--- src/rtl/line_buffer_ctrl.sv ---
// Sequencing controller for four line buffers producing a 3-row vertical window stream.
// Optional sticky protocol-error output o_err is enabled by defining LBCTRL_ERR_EN.
module line_buffer_ctrl #(
    parameter int LINE_W = 30,
    parameter int IMG_H  = 30
) (
    input  logic                      i_clk,
    input  logic                      i_rst_n,
    input  logic                      i_frame_start,
    input  logic                      i_pix_valid,
    output logic                      o_pix_ready,
    output logic                      o_lb_rst,
    output logic [3:0]                o_lb_wr,
    output logic [3:0]                o_lb_rd,
    output logic [1:0]                o_row_sel,
    output logic [$clog2(LINE_W)-1:0] o_col,
    output logic                      o_win_valid,
    input  logic                      i_win_ready,
    output logic                      o_frame_done
`ifdef LBCTRL_ERR_EN
    ,
    output logic                      o_err
`endif
);

    localparam int COL_W = $clog2(LINE_W);
    localparam int ROW_W = $clog2(IMG_H + 1);

    localparam logic [COL_W-1:0] LAST_COL     = COL_W'(LINE_W - 1);
    localparam logic [ROW_W-1:0] ROWS_TOTAL   = ROW_W'(IMG_H);
    localparam logic [ROW_W-1:0] WIN_ROWS     = ROW_W'(IMG_H - 2);
    localparam logic [ROW_W-1:0] LAST_WIN_ROW = ROW_W'(IMG_H - 3);

    typedef enum logic [1:0] {
        IDLE   = 2'd0,
        ACTIVE = 2'd1,
        DONE   = 2'd2
    } state_t;

    state_t state_q, state_d;

    logic [1:0]       wr_idx_q,     wr_idx_d;
    logic [COL_W-1:0] wr_col_q,     wr_col_d;
    logic [ROW_W-1:0] rows_wr_q,    rows_wr_d;
    logic [1:0]       row_sel_q,    row_sel_d;
    logic [COL_W-1:0] rd_col_q,     rd_col_d;
    logic [ROW_W-1:0] win_rows_q,   win_rows_d;
    logic [2:0]       rows_valid_q, rows_valid_d;

    logic frame_go;
    logic accept;
    logic handshake;
    logic line_done;
    logic row_done;
    logic last_window;

    assign frame_go    = (state_q == IDLE) && i_frame_start;
    assign accept      = i_pix_valid && o_pix_ready;
    assign handshake   = o_win_valid && i_win_ready;
    assign line_done   = accept && (wr_col_q == LAST_COL);
    assign row_done    = handshake && (rd_col_q == LAST_COL);
    assign last_window = row_done && (win_rows_q == LAST_WIN_ROW);

    always_ff @(posedge i_clk) begin
        if (!i_rst_n) begin
            state_q <= IDLE;
        end else begin
            state_q <= state_d;
        end
    end

    always_comb begin
        state_d = state_q;
        case (state_q)
            IDLE:    if (i_frame_start) state_d = ACTIVE;
            ACTIVE:  if (last_window)   state_d = DONE;
            DONE:    state_d = IDLE;
            default: state_d = IDLE;
        endcase
    end

    always_comb begin
        o_pix_ready  = 1'b0;
        o_win_valid  = 1'b0;
        o_frame_done = 1'b0;
        case (state_q)
            ACTIVE: begin
                o_pix_ready = (rows_wr_q < ROWS_TOTAL) && (rows_valid_q < 3'd4);
                o_win_valid = (rows_valid_q >= 3'd3) && (win_rows_q < WIN_ROWS);
            end
            DONE:    o_frame_done = 1'b1;
            default: ;
        endcase
    end

    // The one buffer not read is the one three slots past the top row.
    assign o_lb_wr   = accept ? (4'b0001 << wr_idx_q) : 4'b0000;
    assign o_lb_rd   = handshake ? ~(4'b0001 << (row_sel_q + 2'd3)) : 4'b0000;
    assign o_lb_rst  = ~i_rst_n | frame_go;
    assign o_row_sel = row_sel_q;
    assign o_col     = rd_col_q;

    always_comb begin
        wr_idx_d     = wr_idx_q;
        wr_col_d     = wr_col_q;
        rows_wr_d    = rows_wr_q;
        row_sel_d    = row_sel_q;
        rd_col_d     = rd_col_q;
        win_rows_d   = win_rows_q;
        rows_valid_d = rows_valid_q;

        if (frame_go) begin
            wr_idx_d     = '0;
            wr_col_d     = '0;
            rows_wr_d    = '0;
            row_sel_d    = '0;
            rd_col_d     = '0;
            win_rows_d   = '0;
            rows_valid_d = '0;
        end else begin
            if (accept) begin
                if (line_done) begin
                    wr_col_d  = '0;
                    wr_idx_d  = wr_idx_q + 2'd1;
                    rows_wr_d = rows_wr_q + ROW_W'(1);
                end else begin
                    wr_col_d  = wr_col_q + COL_W'(1);
                end
            end

            if (handshake) begin
                if (row_done) begin
                    rd_col_d   = '0;
                    row_sel_d  = row_sel_q + 2'd1;
                    win_rows_d = win_rows_q + ROW_W'(1);
                end else begin
                    rd_col_d   = rd_col_q + COL_W'(1);
                end
            end

            // A line landing while a row retires leaves the occupancy unchanged.
            case ({line_done, row_done})
                2'b10:   rows_valid_d = rows_valid_q + 3'd1;
                2'b01:   rows_valid_d = rows_valid_q - 3'd1;
                default: ;
            endcase
        end
    end

    always_ff @(posedge i_clk) begin
        if (!i_rst_n) begin
            wr_idx_q     <= '0;
            wr_col_q     <= '0;
            rows_wr_q    <= '0;
            row_sel_q    <= '0;
            rd_col_q     <= '0;
            win_rows_q   <= '0;
            rows_valid_q <= '0;
        end else begin
            wr_idx_q     <= wr_idx_d;
            wr_col_q     <= wr_col_d;
            rows_wr_q    <= rows_wr_d;
            row_sel_q    <= row_sel_d;
            rd_col_q     <= rd_col_d;
            win_rows_q   <= win_rows_d;
            rows_valid_q <= rows_valid_d;
        end
    end

`ifdef LBCTRL_ERR_EN
    logic err_q;
    logic err_event;

    assign err_event = (i_frame_start && (state_q != IDLE)) ||
                       (i_pix_valid && (state_q == IDLE));

    always_ff @(posedge i_clk) begin
        if (!i_rst_n) begin
            err_q <= 1'b0;
        end else if (err_event) begin
            err_q <= 1'b1;
        end
    end

    assign o_err = err_q;
`endif

endmodule
--- config.mk ---
export PLATFORM = asap7
export DESIGN_NAME = line_buffer_ctrl
export DESIGN_NICKNAME = d
export VERILOG_FILES = /design/src/rtl/line_buffer_ctrl.sv
export SDC_FILE = /design/constraint.sdc
export NUM_CORES = 1
export LEC_CHECK = 0
export ABC_AREA = 1
export BUFFER_PORTS_ARGS = -buffer_cell BUFx2_ASAP7_75t_R
export CAP_MARGIN = 20
export CORE_MARGIN = 1.5
export CORE_UTILIZATION = 47
export CORNER = BC
export DETAILED_ROUTE_END_ITERATION = 10
export GPL_ROUTABILITY_DRIVEN = 0
export MAX_ROUTING_LAYER = M5
export PLACE_DENSITY = 0.71
export SYNTH_ARGS = -nofsm -noshare
export SYNTH_HDL_FRONTEND = slang
export SYNTH_SLANG_ARGS = --single-unit
--- constraint.sdc ---
# times in ps, capacitances in fF
create_clock -name i_clk -period 203 [get_ports i_clk]
set_clock_uncertainty 10 [all_clocks]
set_input_delay 20.3 -clock i_clk [delete_from_list [all_inputs] [get_ports i_clk]]
set_output_delay 20.3 -clock i_clk [all_outputs]
set_load 2 [all_outputs]
==> results of run 1 <==
worst max-delay path, cell delays in order (launching register included):
cell      delay [ps]
DFFHQNx1          42
INVx1             11
NOR2x1            10
OAI21x1           12
NOR2x2            10
BUFx6f            13
NAND2x2            6
INVx2              9
OA21x2            17
BUFx3             13
flip-flops by register name (all words and copies together) (netlist names):
register / flops
o_col: 5
o_row_sel: 2
rows_valid_q: 3
rows_wr_q: 5
state_q: 2
win_rows_q: 5
wr_col_q: 5
wr_idx_q: 2
power groups by stage:
stage                     combinational (mW)  sequential [mW]  clock (mW)
after CTS                             0.0431            0.216       0.185
after detailed placement              0.0353            0.224           0
after floorplan                       0.0227            0.225           0
final                                 0.0474            0.216       0.184
after global placement                0.0353            0.224           0
after global routing                  0.0492            0.216       0.192
worst paths after layout:
path / slack [ps] / start / end / cells after the start
hold / removal: 11 / i_frame_start / state_q[0]$_SDFFE_PN0P_ / 5
hold reg to reg: 35 / win_rows_q[1]$_SDFFE_PP0P_ / win_rows_q[1]$_SDFFE_PP0P_ / 1
setup / recovery: -8 / state_q[1]$_SDFFE_PN0P_ / o_lb_rd[0] / 9
setup reg to reg: 7 / state_q[1]$_SDFFE_PN0P_ / o_col[2]$_SDFFE_PP0P_ / 12
per-layer routing:
| metal | share of wire [%] | GRT usage, % |
|---|---|---|
| M3 | 51 | 10.5 |
| M6 | 0 | - |
| M5 | 4.0 | 1.90 |
| M2 | 40 | 10.5 |
| M4 | 4.0 | 1.95 |
| M7 | 0 | - |
logic make-up (layout without fill, tap and decap cells):
kind of cell | Yosys count | in the layout | synth area share, %
AOI/OAI and AO/OA | 40 | 40 | 17.0
xor gates and xnor gates | 12 | 12 | 7.45
DFF | 29 | 29 | 32.7
and+or+nand+nor | 93 | 93 | 35.7
buffers and inverters | 33 | 116 | 7.11
area by class of cell:
type,count,area [sq um]
Clock buffer,8,0.904
Fill cell,292,18.6
Inverter,29,1.49
Multi-Input combinational cell,145,16.0
Sequential cell,29,8.46
Tap cell,54,1.57
Timing Repair Buffer,79,6.91
cells in the final DEF, fill, tap and decap left out, drive strengths merged:
master	count
XOR2	11
NOR2	28
AOI21	11
BUF	87
NAND2	21
OR4	4
OAI21	7
AND4	2
OA21	14
AND3	17
AOI211	2
NOR3	2
DFFHQN	29
AND2	11
INV	29
XNOR2	1
AO21	6
NAND3	3
OR3	5
repair_timing:
item	4_1_cts	5_1_grt
endpoints found under the hold margin	1	1
setup buffers	15	9
pin swaps	7	8
resized for setup	12	9
setup endpoints to repair	9	16
hold buffers	1	1
stage by stage:
| step | utilization [%] | hold WS (ps) | cell area, sq um | std cells |
|---|---|---|---|---|
| after floorplan | - | 13.1 | 25.9 | 207 |
| after global placement | 58.2 | 28.0 | 31.4 | 310 |
| after detailed placement | 58.2 | 28.0 | 31.4 | 310 |
| after CTS | 63.3 | 0.263 | 34.1 | 334 |
| after global routing | 65.5 | 10.8 | 35.3 | 344 |
| final | 65.5 | 10.6 | 35.3 | 344 |
==> impl_metrics.env, run 1 <==
export IMPL_outcome="finished, violations left"
export IMPL_violations="setup timing"
export IMPL_cts_sinks=29
export IMPL_grt_pass1_vias=1762
export IMPL_synth_main_ff_cell="DFFHQNx1"
export IMPL_m2_length_um=180
export IMPL_critPathMaxFanout=5
export IMPL_finalHoldViolations=0
export IMPL_syn_nets=212
export IMPL_final_nets=294
export IMPL_cp_arrival_ps=181
export IMPL_netlist_top_cells_count="DFFHQNx1 (29), NOR2x1 (25), INVx1 (21)"
export IMPL_ir_drop_mv=4.64
export IMPL_crit_path_start_kind="flop"
export IMPL_max_slew_margin_pct=86.6
export IMPL_cap_violations=0
export IMPL_remaining_drc_errors=0
export IMPL_ys_ff_latch=29
export IMPL_diodes=0
export IMPL_synth_most_common_cell="DFFHQNx1"
export IMPL_first_pass_iters=2
export IMPL_drt_iter0_markers=42
export IMPL_yosysSeqAreaShare_pct=32.7
export IMPL_grt_max_degree=14
export IMPL_intPower_mw=0.344
export IMPL_yosysWarnings=1
export IMPL_port_buffers=23
export IMPL_h_tree_depth=2
export IMPL_finalCriticalPeriod_ps=211
export IMPL_cts_buffer_depth=2
export IMPL_path_clk_slew_ps=21
export IMPL_post_place_ws_ps=2.23
export IMPL_area_growth_pct=36.6
export IMPL_syn_area_per_cell_sq_um=0.125
export IMPL_rsz0062_at_grt="true"
export IMPL_insertion_delay_ps=37
export IMPL_end_kind="primary output"
export IMPL_wl_per_cell_um=1.29
export IMPL_hpwl_um=327
export IMPL_synth_top_area_share_pct=32.7
export IMPL_fin_crit_sh_pct=104
export IMPL_p_leak_nw=26.2
export IMPL_die_h_um=10.4
export IMPL_syn_area_sq_um=25.9
export IMPL_synth_distinct_cells=29
export IMPL_path_class="reg2out"
export IMPL_seq_power_share_pct=48.3
export IMPL_syn_inst=207
export IMPL_fp_dieArea_sq_um=108
export IMPL_grt_pass1_wl_um=727
export IMPL_finalPower_mw=0.447
export IMPL_pin_count=24
export IMPL_antenna_left=0
export IMPL_tightestPinTransition_ps=42.8
export IMPL_power_switching_share_pct=22.9
export IMPL_synthArstFlopShare_pct=0
export IMPL_clock_power_share_pct=41.1
export IMPL_final_max_slew_viol_count=0
export IMPL_power_switching_mw=0.102
export IMPL_fmax_ghz=4.73
export IMPL_die_w_um=10.4
export IMPL_setup_ws_ps=-8.44
export IMPL_core_area_sq_um=53.9
export IMPL_comb_power_share_pct=10.6
export IMPL_required_ps=173
export IMPL_fin_setup_tns_ps=-32.4
export IMPL_viasPerCell=5.49
export IMPL_final_layout_size_suffix_gt1_share_pct=50.3
export IMPL_power_density_mw_per_mm2=12600
export IMPL_synthTopCellsByArea="DFFHQNx1 (33%), NOR2x1 (8.5%), XOR2x2 (6.8%)"
export IMPL_start_util_pct=47.9
export IMPL_finalSetupViolCount=4
export IMPL_rows=27
export IMPL_yosysTopAreaCell="DFFHQNx1"
export IMPL_cts_tree="built"
export IMPL_route_m4_wl_um=18
export IMPL_grt_use_total_pct=6.64
export IMPL_grt_overflow_total=0
export IMPL_cts_root_buffer="BUFx2"
export IMPL_cts_buffers=5
export IMPL_hp_class="in2reg"
export IMPL_num_vias=1890
export IMPL_routed_wl_um=445
export IMPL_wl_m3_um=228
No activity file was read; power rests on OpenSTA's default activity.
==> run 2: changes to the inputs <==
--- a/config.mk
+++ b/config.mk
@@ -9,12 +9,12 @@
 export BUFFER_PORTS_ARGS = -buffer_cell BUFx2_ASAP7_75t_R
 export CAP_MARGIN = 20
 export CORE_MARGIN = 1.5
-export CORE_UTILIZATION = 47
+export CORE_UTILIZATION = 45
 export CORNER = BC
 export DETAILED_ROUTE_END_ITERATION = 10
 export GPL_ROUTABILITY_DRIVEN = 0
 export MAX_ROUTING_LAYER = M5
-export PLACE_DENSITY = 0.71
+export PLACE_DENSITY = 0.68
 export SYNTH_ARGS = -nofsm -noshare
 export SYNTH_HDL_FRONTEND = slang
 export SYNTH_SLANG_ARGS = --single-unit
==> run 2 against run 1 <==
- the flow still finishes with violations (setup timing)
- first-iteration DRC count down 4.8%
- die area increased by 3.2%
- register-to-register slack worse by 4 ps
- worst setup slack gained 8.0 ps
- global-route usage hardly changed
- largest power group unchanged
==> impl_metrics.env, run 2 (same netlist as run 1, synthesis figures left out) <==
export IMPL_start_util_pct=46.9
export IMPL_p_leak_nw=23.6
export IMPL_reg2reg_depth=9
export IMPL_first_pass_iters=2
export IMPL_path_buf_inv=2
export IMPL_final_max_slew_viol_count=0
export IMPL_area_growth_pct=28.2
export IMPL_end_kind="primary output"
export IMPL_hold_end="rows_valid_q[0]$_SDFFE_PP0P_"
export IMPL_final_util_pct=60.1
export IMPL_outcome="finished, violations left"
export IMPL_remaining_drc_errors=0
export IMPL_path_clk_slew_ps=20
export IMPL_rows=27
export IMPL_pin_count=24
export IMPL_crit_family="simple AND/OR/NAND/NOR gates"
export IMPL_hpwl_um=323
export IMPL_cp_arrival_ps=173
export IMPL_rsz0062_at_grt="true"
export IMPL_routed_wl_um=424
export IMPL_grt_use_total_pct=6.66
export IMPL_finalCriticalPeriod_ps=203
export IMPL_post_place_ws_ps=3.50
export IMPL_tightestPinTransition_ps=42.9
export IMPL_viasPerCell=5.57
export IMPL_cts_tree="built"
export IMPL_r2r_start="state_q[1]$_SDFFE_PN0P_"
export IMPL_cts_buffers=5
export IMPL_fin_crit_sh_pct=100
export IMPL_violations="setup timing"
export IMPL_required_ps=173
export IMPL_num_vias=1821
export IMPL_path_class="reg2out"
export IMPL_whs_path_depth=5
export IMPL_grt_overflow_total=0
export IMPL_cpMaxStageDelayCell="DFFHQNx1"
export IMPL_hp_class="in2reg"
export IMPL_wl_per_cell_um=1.30
export IMPL_mostFrequentLayoutCells="BUFx3 (43), DFFHQNx1 (29), NOR2x1 (25)"
export IMPL_final_common_cell="BUFx3"
export IMPL_grt_pass1_vias=1762
export IMPL_final_layout_size_suffix_gt1_share_pct=46.2
export IMPL_finalHoldViolations=0
export IMPL_worstPathCellList="NOR2x1, NAND2x1, NAND3x2, INVx3, AND3x1, BUFx3"
export IMPL_critPathMaxFanout=5
export IMPL_fmax_ghz=4.92
export IMPL_cts_buffer_depth=2
export IMPL_diodes=0
export IMPL_insertion_delay_ps=36
export IMPL_ir_drop_mv=2.34
export IMPL_power_density_mw_per_mm2=11500
export IMPL_crit_path_start_kind="flop"
export IMPL_cts_sinks=29
export IMPL_finalSetupViolCount=3
export IMPL_cts_root_buffer="BUFx2"
export IMPL_die_w_um=10.6
export IMPL_final_nets=278
export IMPL_fin_setup_tns_ps=-1.12
export IMPL_rrSetupSlack_ps=4
export IMPL_h_tree_depth=2
export IMPL_setup_ws_ps=-0.411
export IMPL_min_from="i_rst_n"
export IMPL_port_buffers=23
export IMPL_cap_violations=0
export IMPL_die_h_um=10.6
export IMPL_drt_iter0_markers=40
export IMPL_antenna_left=0
export IMPL_grt_pass1_wl_um=749
export IMPL_critPathMaxStageDelay_ps=43
export IMPL_grt_max_degree=13
export IMPL_finalPower_mw=0.380
export IMPL_core_area_sq_um=55.1
export IMPL_max_slew_margin_pct=86.6
export IMPL_fp_dieArea_sq_um=112
export IMPL_r2r_end="rows_valid_q[0]$_SDFFE_PP0P_"
[run 2: routing by layer]
metal  vias up  global-route usage [%]  wire length, um
M1         797                       -                -
M3          57                    10.0              203
M4          27                    1.78               17
M5           0                    2.40               24
M7           -                       -                0
M6           0                       -                0
M2         940                    10.8              177
[run 2: worst max-delay path by stage]
stage / startpoint / endpoint / slack (ps) / cells after the start
2_1_floorplan: rows_wr_q[3]$_SDFFE_PP0P_ / rows_wr_q[2]$_SDFFE_PP0P_ / 2 / 8
3_3_place_gp: state_q[0]$_SDFFE_PN0P_ / rows_valid_q[0]$_SDFFE_PP0P_ / 4 / 8
3_5_place_dp: state_q[0]$_SDFFE_PN0P_ / rows_valid_q[0]$_SDFFE_PP0P_ / 4 / 8
4_1_cts: state_q[0]$_SDFFE_PN0P_ / o_lb_wr[1] / -5 / 7
5_1_grt: rows_wr_q[2]$_SDFFE_PP0P_ / o_lb_wr[0] / -8 / 6
6_report: rows_wr_q[3]$_SDFFE_PP0P_ / o_lb_wr[1] / -0.4 / 6
[run 2: area by class of cell]
type / instances / area, sq um
Fill cell: 323 / 22.0
Tap cell: 54 / 1.57
Timing Repair Buffer: 63 / 5.34
Sequential cell: 29 / 8.46
Multi-Input combinational cell: 145 / 15.7
Inverter: 29 / 1.49
Clock buffer: 7 / 0.554
[run 2: timing repair]
| item | in CTS | in global routing |
|---|---|---|
| pin swaps | 6 | 9 |
| endpoints found under the hold margin | 1 | 0 |
| endpoints found under the setup margin | 9 | 13 |
| gates resized for setup | 15 | 2 |
| hold buffers | 3 | 0 |
| setup buffers | 8 | 4 |
[run 2: report_power, final]
part	switching [mW]	leakage [nW]	internal, mW
Combinational	0.0218	18.5	0.0187
Clock	0.0728	0.348	0.0512
Sequential	0.000803	4.78	0.215
[run 2: worst min-delay path, cell delays in order]
cell and delay, ps:
BUFx2 10, BUFx2 13, AND2x4 14, INVx4 8, AOI21x1 7
[run 2: metrics by stage]
stage / hold WS (ps) / instances / area, sq um
detailed placement: 27.7 / 305 / 30.9
global route: 13.4 / 327 / 33.1
global placement: 27.3 / 305 / 30.9
CTS: 10.1 / 323 / 32.7
floorplan: 13.1 / 207 / 25.9
finish: 14.6 / 327 / 33.1
==> run 3: changes to the inputs <==
--- a/config.mk
+++ b/config.mk
@@ -8,13 +8,14 @@
 export ABC_AREA = 1
 export BUFFER_PORTS_ARGS = -buffer_cell BUFx2_ASAP7_75t_R
 export CAP_MARGIN = 20
-export CORE_MARGIN = 1.5
+export CORE_MARGIN = 2.5
 export CORE_UTILIZATION = 45
 export CORNER = BC
 export DETAILED_ROUTE_END_ITERATION = 10
 export GPL_ROUTABILITY_DRIVEN = 0
 export MAX_ROUTING_LAYER = M5
 export PLACE_DENSITY = 0.68
+export SKIP_LAST_GASP = 1
 export SYNTH_ARGS = -nofsm -noshare
 export SYNTH_HDL_FRONTEND = slang
 export SYNTH_SLANG_ARGS = --single-unit
==> run 3 against run 2 <==
- the flow still finishes with violations (setup timing)
- sequential share of layout area is 0.53 points lower
- total power is 11% higher
- critical path depth increased by 1
- non-clock buffer count grew 3
- sequential power about the same
- core utilization up 1.7 points
- via count up 0.99%
- largest power group unchanged
- highest routed layer unchanged
==> impl_metrics.env, run 3 (same netlist as run 1, synthesis figures left out) <==
export IMPL_outcome="finished, violations left"
export IMPL_violations="setup timing"
export IMPL_fin_crit_sh_pct=101
export IMPL_fp_dieArea_sq_um=158
export IMPL_critPathMaxStageDelay_ps=46
export IMPL_grt_pass1_wl_um=759
export IMPL_grt_max_degree=14
export IMPL_grt_overflow_total=0
export IMPL_hpwl_um=356
export IMPL_rsz0062_at_grt="true"
export IMPL_rrSetupSlack_ps=7
export IMPL_area_growth_pct=30.9
export IMPL_whs_path_depth=5
export IMPL_core_area_sq_um=54.7
export IMPL_cts_buffers=5
export IMPL_grt_use_total_pct=4.61
export IMPL_post_place_ws_ps=2.17
export IMPL_pin_count=24
export IMPL_dpl_cell_area_sq_um=31.0
export IMPL_mostFrequentLayoutCells="BUFx3 (44), DFFHQNx1 (29), NOR2x1 (26)"
export IMPL_port_buffers=23
export IMPL_h_tree_depth=2
export IMPL_stdcell_area_sq_um=33.8
export IMPL_path_class="reg2out"
export IMPL_start_util_pct=47.2
export IMPL_cts_root_buffer="BUFx2"
export IMPL_crit_path_start_kind="flop"
export IMPL_min_from="i_frame_start"
export IMPL_remaining_drc_errors=0
export IMPL_instances_no_fill=332
export IMPL_wl_per_cell_um=1.39
export IMPL_fmax_ghz=4.90
export IMPL_finalPower_mw=0.424
export IMPL_crit_top_cell="INVx2"
export IMPL_cpMaxStageDelayCell="DFFHQNx1"
export IMPL_p_leak_nw=24.6
export IMPL_dp_cells=305
export IMPL_reg2reg_depth=9
export IMPL_die_w_um=12.6
export IMPL_end_kind="primary output"
export IMPL_r2r_start="state_q[0]$_SDFFE_PN0P_"
export IMPL_routed_wl_um=461
export IMPL_die_h_um=12.6
export IMPL_path_clk_slew_ps=22
export IMPL_final_nets=282
export IMPL_first_pass_iters=2
export IMPL_grt_pass1_vias=1780
export IMPL_final_util_pct=61.8
export IMPL_antenna_left=0
export IMPL_final_common_cell="BUFx3"
export IMPL_diodes=0
export IMPL_final_layout_size_suffix_gt1_share_pct=46.4
export IMPL_num_vias=1839
export IMPL_r2r_end="rows_valid_q[0]$_SDFFE_PP0P_"
export IMPL_setup_ws_ps=-1.02
export IMPL_insertion_delay_ps=37
export IMPL_grtUsagem2_pct=7.34
export IMPL_ir_drop_mv=2.77
export IMPL_cts_sinks=29
export IMPL_cp_arrival_ps=174
export IMPL_cts_buffer_depth=2
export IMPL_critPathMaxFanout=5
export IMPL_worstPathCellList="INVx2, AND3x4, NOR2x2, NAND2x2, INVx2, OA21x2, BUFx3"
export IMPL_hp_class="in2reg"
export IMPL_power_density_mw_per_mm2=12500
export IMPL_tightestPinTransition_ps=44.1
export IMPL_cts_tree="built"
export IMPL_grt_busiest_layer="M2"
export IMPL_rows=27
export IMPL_cap_violations=0
export IMPL_drt_iter0_markers=46
export IMPL_fin_setup_tns_ps=-3.41
export IMPL_finalHoldViolations=0
export IMPL_m4_usage_pct=1.10
export IMPL_max_slew_margin_pct=86.2
export IMPL_grt_use_m3_pct=7.32
export IMPL_finalCriticalPeriod_ps=204
export IMPL_viasPerCell=5.54
export IMPL_holdWs_ps=8.85
export IMPL_finalSetupViolCount=4
export IMPL_final_max_slew_viol_count=0
export IMPL_required_ps=173
export IMPL_hold_end="state_q[0]$_SDFFE_PN0P_"
-- run 3: worst max path at each step --
stage | start | to | slack [ps] | cells after the start
after floorplan | rows_wr_q[3]$_SDFFE_PP0P_ | rows_wr_q[2]$_SDFFE_PP0P_ | 2 | 8
after global placement | state_q[1]$_SDFFE_PN0P_ | o_col[2]$_SDFFE_PP0P_ | 4 | 10
after detailed placement | state_q[1]$_SDFFE_PN0P_ | o_col[2]$_SDFFE_PP0P_ | 2 | 10
after CTS | win_rows_q[3]$_SDFFE_PP0P_ | o_lb_rd[1] | -8 | 7
after global routing | state_q[1]$_SDFFE_PN0P_ | o_lb_rd[3] | -9 | 8
final | win_rows_q[2]$_SDFFE_PP0P_ | o_lb_rd[3] | -1 | 7
-- run 3: area by class of cell --
cell class | count | area [sq um]
inverters | 29 | 1.44
fillers | 307 | 20.9
multi-input cells | 146 | 15.8
clock buffers | 8 | 0.831
well taps | 54 | 1.57
repair buffers | 66 | 5.72
flip-flops and latches | 29 | 8.46
-- run 3: metal layers --
metal,vias to the layer above,wire [um],part of all wire (%)
M1,807,-,-
M2,963,190,41
M3,44,235,51
M4,25,18,3.9
M5,0,17,3.7
M6,0,0,0
M7,-,0,0
-- run 3: critical path: cells and delay by family, from the launching register on --
| family | cells | cell delay (ps) |
|---|---|---|
| flip-flops | 1 | 46 |
| AND/OR/NAND/NOR | 3 | 42 |
| buffers and inverters | 3 | 33 |
| AO/OA/AOI/OAI | 1 | 14 |
-- run 3: where the power goes --
part           total (mW)  switching, mW  internal, mW
combinational      0.0395         0.0216        0.0178
sequential          0.216       0.000805         0.215
clock               0.169         0.0788        0.0897
total               0.424          0.101         0.322
-- run 3: timing repair --
item	4_1_cts	5_1_grt
endpoints found under the hold margin	3	0
hold buffers	3	0
pin swaps	6	4
gates cloned	0	1
setup buffers	11	5
resized for setup	12	2
endpoints found under the setup margin	9	12
